[config.mk]
export PLATFORM = ihp-sg13g2
export DESIGN_NAME = vga_mem_writer
export DESIGN_NICKNAME = d
export VERILOG_FILES = /design/src/rtl/vga_pkg.sv /design/src/rtl/vga_mem_writer_sync_fifo.sv /design/src/rtl/vga_mem_writer.sv
export SDC_FILE = /design/constraint.sdc
export NUM_CORES = 1
export LEC_CHECK = 0
export BUFFER_PORTS_ARGS = -buffer_cell sg13g2_buf_2
export CAP_MARGIN = 30
export CORE_ASPECT_RATIO = 0.9
export CORE_MARGIN = 25
export CORE_UTILIZATION = 64
export DETAILED_ROUTE_END_ITERATION = 16
export MAX_ROUTING_LAYER = Metal4
export PLACE_DENSITY = 0.91
export SKIP_CTS_REPAIR_TIMING = 1
export SYNTH_ARGS = -nofsm -noshare
export SYNTH_HDL_FRONTEND = slang
export SYNTH_SLANG_ARGS = --single-unit
[constraint.sdc]
create_clock -name clk -period 2.3 [get_ports clk]
set_input_delay 0.46 -clock clk [delete_from_list [all_inputs] [get_ports clk]]
set_output_delay 0.46 -clock clk [all_outputs]
set_load 0.1 [all_outputs]
[src/rtl/vga_pkg.sv]
// vga_pkg: definitions shared by the display-memory writer and the video
// generator's read side.
//   VGA_ADDR_W / VGA_DATA_W : geometry of the 256 x 32-bit display memory
//   wr_state_t              : states of the writer's commit FSM
package vga_pkg;

  localparam int VGA_ADDR_W = 8;
  localparam int VGA_DATA_W = 32;

  typedef enum logic [1:0] {
    IDLE       = 2'd0,
    WAIT_BLANK = 2'd1,
    DRAIN      = 2'd2
  } wr_state_t;

endpackage

[src/rtl/vga_mem_writer_sync_fifo.sv]
// sync_fifo: single-clock FIFO with show-ahead read data.
// Ports:
//   clk, rst     clock and synchronous active-high reset
//   clr          clears pointers and count; wins over push and pop
//   push, din    write din at the tail (ignored when full or clr)
//   pop          advance the head (ignored when empty or clr)
//   full, empty  occupancy flags
//   count        occupied entries, 0..DEPTH
//   dout         entry at the head (valid while !empty)
module sync_fifo #(
  parameter int DEPTH = 8,
  parameter int WIDTH = 40
) (
  input  logic                     clk,
  input  logic                     rst,
  input  logic                     clr,
  input  logic                     push,
  input  logic                     pop,
  input  logic [WIDTH-1:0]         din,
  output logic                     full,
  output logic                     empty,
  output logic [$clog2(DEPTH):0]   count,
  output logic [WIDTH-1:0]         dout
);

  localparam int PTR_W = $clog2(DEPTH);
  localparam int CNT_W = PTR_W + 1;
  localparam logic [CNT_W-1:0] DEPTH_C = CNT_W'(DEPTH);

  logic [WIDTH-1:0] mem_q [DEPTH];
  logic [PTR_W-1:0] wr_ptr_q, wr_ptr_d;
  logic [PTR_W-1:0] rd_ptr_q, rd_ptr_d;
  logic [CNT_W-1:0] count_q, count_d;
  logic             push_eff;
  logic             pop_eff;

  // Flags, qualified handshakes and next pointer/count values.
  always_comb begin
    full     = (count_q == DEPTH_C);
    empty    = (count_q == {CNT_W{1'b0}});
    push_eff = push && !full && !clr;
    pop_eff  = pop && !empty && !clr;
    wr_ptr_d = wr_ptr_q;
    rd_ptr_d = rd_ptr_q;
    count_d  = count_q;
    if (clr) begin
      wr_ptr_d = {PTR_W{1'b0}};
      rd_ptr_d = {PTR_W{1'b0}};
      count_d  = {CNT_W{1'b0}};
    end else begin
      // DEPTH is a power of two, so the pointers wrap by plain overflow.
      if (push_eff) begin
        wr_ptr_d = wr_ptr_q + PTR_W'(1);
      end else begin
        wr_ptr_d = wr_ptr_q;
      end
      if (pop_eff) begin
        rd_ptr_d = rd_ptr_q + PTR_W'(1);
      end else begin
        rd_ptr_d = rd_ptr_q;
      end
      case ({push_eff, pop_eff})
        2'b10:   count_d = count_q + CNT_W'(1);
        2'b01:   count_d = count_q - CNT_W'(1);
        default: count_d = count_q;
      endcase
    end
  end

  // Pointer and count registers.
  always_ff @(posedge clk) begin
    if (rst) begin
      wr_ptr_q <= {PTR_W{1'b0}};
      rd_ptr_q <= {PTR_W{1'b0}};
      count_q  <= {CNT_W{1'b0}};
    end else begin
      wr_ptr_q <= wr_ptr_d;
      rd_ptr_q <= rd_ptr_d;
      count_q  <= count_d;
    end
  end

  // Entry storage; contents need no reset because count gates every read.
  always_ff @(posedge clk) begin
    if (push_eff) begin
      mem_q[wr_ptr_q] <= din;
    end
  end

  assign count = count_q;
  assign dout  = mem_q[rd_ptr_q];

endmodule

[src/rtl/vga_mem_writer.sv]
// vga_mem_writer: buffers processor stores to the display memory and commits
// them only while the video side is in vertical blanking.
// Ports:
//   clk, rstBtn          clock and synchronous active-high reset
//   wr_valid/wr_ready    store handshake from the core; wr_ready = !full
//   wr_addr, wr_data     display word address and data
//   flush                drop all buffered, uncommitted stores
//   vblank_in            blanking level from the video domain (synchronized here)
//   mem_we/addr/wdata    registered write port of the display RAM
//   fifo_count           buffered entries
//   busy                 FSM not IDLE or entries still buffered
module vga_mem_writer
  import vga_pkg::*;
#(
  parameter int DEPTH  = 8,
  parameter int ADDR_W = VGA_ADDR_W,
  parameter int DATA_W = VGA_DATA_W
) (
  input  logic                     clk,
  input  logic                     rstBtn,
  input  logic                     wr_valid,
  output logic                     wr_ready,
  input  logic [ADDR_W-1:0]        wr_addr,
  input  logic [DATA_W-1:0]        wr_data,
  input  logic                     flush,
  input  logic                     vblank_in,
  output logic                     mem_we,
  output logic [ADDR_W-1:0]        mem_addr,
  output logic [DATA_W-1:0]        mem_wdata,
  output logic [$clog2(DEPTH):0]   fifo_count,
  output logic                     busy
);

  localparam int CNT_W = $clog2(DEPTH) + 1;
  localparam int ENT_W = ADDR_W + DATA_W;

  wr_state_t         state_q, state_d;
  logic              vb_meta_q, vb_meta_d;
  logic              vb_sync_q, vb_sync_d;
  logic              mem_we_q, mem_we_d;
  logic [ADDR_W-1:0] mem_addr_q, mem_addr_d;
  logic [DATA_W-1:0] mem_wdata_q, mem_wdata_d;

  logic              fifo_full_s;
  logic              fifo_empty_s;
  logic [CNT_W-1:0]  fifo_count_s;
  logic [ENT_W-1:0]  fifo_dout_s;
  logic              push_acc_s;
  logic              pop_s;

  sync_fifo #(
    .DEPTH (DEPTH),
    .WIDTH (ENT_W)
  ) u_fifo (
    .clk   (clk),
    .rst   (rstBtn),
    .clr   (flush),
    .push  (wr_valid),
    .pop   (pop_s),
    .din   ({wr_addr, wr_data}),
    .full  (fifo_full_s),
    .empty (fifo_empty_s),
    .count (fifo_count_s),
    .dout  (fifo_dout_s)
  );

  // Next-state logic: synchronizer, commit FSM, pop and output register.
  always_comb begin
    vb_meta_d   = vblank_in;
    vb_sync_d   = vb_meta_q;
    state_d     = state_q;
    pop_s       = 1'b0;
    // A push the FIFO will actually accept this cycle; lets IDLE leave on the
    // push edge itself, which is what gives the 3-cycle store-to-write path.
    push_acc_s  = wr_valid && !fifo_full_s && !flush;
    if (flush) begin
      state_d = IDLE;
    end else begin
      case (state_q)
        IDLE: begin
          if (push_acc_s || !fifo_empty_s) begin
            state_d = WAIT_BLANK;
          end else begin
            state_d = IDLE;
          end
        end
        WAIT_BLANK: begin
          if (vb_sync_q) begin
            state_d = DRAIN;
          end else begin
            state_d = WAIT_BLANK;
          end
        end
        DRAIN: begin
          // Blanking ended: stop without popping; the write registered last
          // cycle is the only one that still reaches the RAM.
          if (!vb_sync_q) begin
            state_d = WAIT_BLANK;
          end else if (fifo_empty_s) begin
            state_d = IDLE;
          end else begin
            pop_s = 1'b1;
            if ((fifo_count_s == CNT_W'(1)) && !push_acc_s) begin
              state_d = IDLE;
            end else begin
              state_d = DRAIN;
            end
          end
        end
        default: begin
          state_d = IDLE;
        end
      endcase
    end
    mem_we_d = pop_s;
    if (pop_s) begin
      mem_addr_d  = fifo_dout_s[ENT_W-1:DATA_W];
      mem_wdata_d = fifo_dout_s[DATA_W-1:0];
    end else begin
      mem_addr_d  = mem_addr_q;
      mem_wdata_d = mem_wdata_q;
    end
  end

  // State, synchronizer and write-port registers.
  always_ff @(posedge clk) begin
    if (rstBtn) begin
      state_q     <= IDLE;
      vb_meta_q   <= 1'b0;
      vb_sync_q   <= 1'b0;
      mem_we_q    <= 1'b0;
      mem_addr_q  <= {ADDR_W{1'b0}};
      mem_wdata_q <= {DATA_W{1'b0}};
    end else begin
      state_q     <= state_d;
      vb_meta_q   <= vb_meta_d;
      vb_sync_q   <= vb_sync_d;
      mem_we_q    <= mem_we_d;
      mem_addr_q  <= mem_addr_d;
      mem_wdata_q <= mem_wdata_d;
    end
  end

  assign wr_ready   = !fifo_full_s;
  assign mem_we     = mem_we_q;
  assign mem_addr   = mem_addr_q;
  assign mem_wdata  = mem_wdata_q;
  assign fifo_count = fifo_count_s;
  assign busy       = (state_q != IDLE) || (fifo_count_s != {CNT_W{1'b0}});

endmodule

==> out/metrics.yaml <==
run_status:
  status: "completed"
grt:
  first_global_vias: 10700
  grt_max_degree: 9
  grt_usage_pct: 12.6
  grt_antenna_before_repair: 0
  grt_overflow: 0
  grt_pass1_wl_mm: 80.5
synth:
  ys_seq_area_share_pct: 58.3
  ys_seq_elements: 375
  syn-cell-area_sq_um: 31500
  synth_xor_area_share_pct: 0.230
  synthMuxAreaShare_pct: 30.5
  synth_comb_area_leader: "multiplexers"
  postSynthCellCount: 1103
  synth_compound_area_share_pct: 2.00
  synth_cell_types: 34
  synth_warnings: 1
  yosys.area_share.simple_pct: 3.27
  syn_area_per_cell_sq_um: 28.6
critical_path:
  r2r_setup_slack_ns: 0.51
  startpoint_type: "register"
  r2r-end: "u_fifo.mem_q[2][3]"
  end_kind: "register"
  cp_max_fo: 8
  cp.arrival_ns: 1.99
  r2r-start: "u_fifo.count[1]"
  worstRegToRegCells: 5
  worstSetupPathType: "reg2reg"
  cp.required_ns: 2.49
timing:
  fin_setup_tns_ns: 0
  layout_setup_ws_ns: 0.509
  drv_fanout: 0
  clock-skew-final_ns: 0.00990
  fmaxAchievable_mhz: 558
  setup_viol: 0
  maxSlewViolCount: 0
  hold_violations: 0
  post-route-period-util_pct: 77.9
  period_needed_ns: 1.79
  rsz0062_at_grt: "false"
  worst_pin_slew_ns: 0.629
  relSlewSlack_pct: 74.9
die:
  initial_core_util_pct: 65.0
  die_h_microns: 260
  rows: 55
  die_x_microns: 284
  coreArea_sq_um: 48500
  die_area_sq_um: 73900
  ioPinCount: 92
  tapCellCount: 0
pwr:
  vdd_drop_max_mv: 3.42
  power_density_nw_per_um2: 415
  leakagePower_nw: 1030
  finalPower_mw: 15.2
layout:
  layout-drive-gt1-share_pct: 11.3
  n_fill_cell: 1722
  area_growth_syn_to_layout_pct: 15.9
  final_cell_mix: "dfrbpq_1 (375), tiehi (375), mux2_1 (362), buf_2 (114), buf_1 (83)"
  diodes: 0
  finalNetCount: 1656
drt:
  route.vias.total: 9592
  drc: 0
  drt_pass1_iterations: 4
  wirelength_mm: 52.1
  drtIter0Drc: 427
  via_per_inst: 5.95
  wl_per_cell_microns: 32.4
  ant_nets: 0
clocking:
  clk_latency_ns: 0.32
  numClockSinks: 375
  clock_path_buffers: 3
  cts_root_buffer: "buf_8"
  htreeDepth: 3
  cts_tree: "built"
  cts_buffers: 56
  clk_pin_slew_worst_paths_ns: 0.03
placement:
  numPortBuffers: 91
  gp_congestion: 0.627
  hpwlAfterDp_mm: 38.6
  post-place-ws_ns: 0.301
hold_path:
  hold_end: "vb_sync_q"
  hp-start: "vb_meta_q"
  holdCritPathClass: "reg2reg"
  hold_path_depth: 1
job:
  max_cap_violations: 0
[cells in the mapped netlist (all sizes together)]
master / number / share of area, %
inv: 3 / 0.063
mux2: 362 / 21
a21o: 42 / 1.7
nand2: 4 / 0.092
or4: 2 / 0.092
a22oi: 1 / 0.034
and2: 42 / 1.2
or3: 2 / 0.081
mux4: 80 / 9.7
dfrbpq: 375 / 58
xnor2: 5 / 0.23
and3: 2 / 0.081
nor4: 9 / 0.48
a21oi: 5 / 0.16
nand2b: 5 / 0.14
o21ai: 4 / 0.12
or2: 3 / 0.086
nand3b: 4 / 0.16
tiehi: 1 / 0.023
nor2: 14 / 0.33
nor2b: 4 / 0.13
nand4: 6 / 0.21
nand3: 4 / 0.12
nor3: 2 / 0.058
buf: 122 / 5.6
[metrics by stage]
stage / std cells / hold slack [ns] / utilization (%) / instance area (sq um)
finish: 1611 / 0.257 / 75.3 / 36500
detailed placement: 1553 / 0.251 / 70.3 / 34100
global route: 1611 / 0.250 / 75.3 / 36500
floorplan: 1477 / 0.243 / - / 34200
global placement: 1553 / 0.251 / 70.3 / 34100
CTS: 1611 / 0.259 / 75.3 / 36500
[worst max path at each step]
| stage | from | end | slack, ns |
|---|---|---|---|
| 3_5_place_dp | wr_valid | u_fifo.mem_q[2][3] | 0.30 |
| 5_1_grt | u_fifo.count[1] | u_fifo.mem_q[2][3] | 0.33 |
| 4_1_cts | u_fifo.count[0] | busy | 0.49 |
| 6_report | u_fifo.count[1] | u_fifo.mem_q[2][3] | 0.51 |
| 3_3_place_gp | wr_valid | u_fifo.mem_q[2][25] | 0.34 |
| 2_1_floorplan | u_fifo.count[0] | busy | 0.51 |
[layer usage]
layer	routed length (microns)	up-vias	track usage, %
Metal5	0	-	-
Metal3	21900	125	14.0
Metal2	29500	4435	23.5
Metal4	723	0	0.0459
Metal1	-	5032	-
[report_power, final]
| group | switching (mW) | internal (mW) |
|---|---|---|
| registers | 0.136 | 9.28 |
| clock network | 1.80 | 3.30 |
| logic | 0.290 | 0.353 |
| total | 2.23 | 12.9 |
[sequential cells by signal (all words and copies together) (netlist names)]
register and flops:
u_fifo.count 4, vb_meta_q 1, u_fifo.wr_ptr_q 3, u_fifo.rd_ptr_q 3
mem_wdata 32, state_q 2, u_fifo.mem_q 320, mem_addr 8
mem_we 1, vb_sync_q 1
[area by class of cell]
class | instances | area (sq um) | share of cell area [%]
repair buffers | 198 | 1650 | 4.52
flip-flops and latches | 375 | 18400 | 50.3
clock inverters | 1 | 5.44 | 0.0149
clock buffers | 57 | 2390 | 6.55
inverters | 3 | 20.0 | 0.0547
multi-input cells | 602 | 11400 | 31.1
tie cells | 375 | 2720 | 7.45
[critical path, cell delays in order (launching register included)]
cell,delay (ns)
dfrbpq_1,0.26
or2_1,0.15
o21ai_1,0.22
nor4_2,0.55
buf_2,0.30
mux2_1,0.20
[cells by family after synthesis]
kind of cell	Yosys count
AOI/OAI and AO/OA	52
xor gates and xnor gates	5
buffers and inverters	125
DFF	375
muxes	442
other	1
and+or+nand+nor	103
Power figures use the tool's default switching activity.
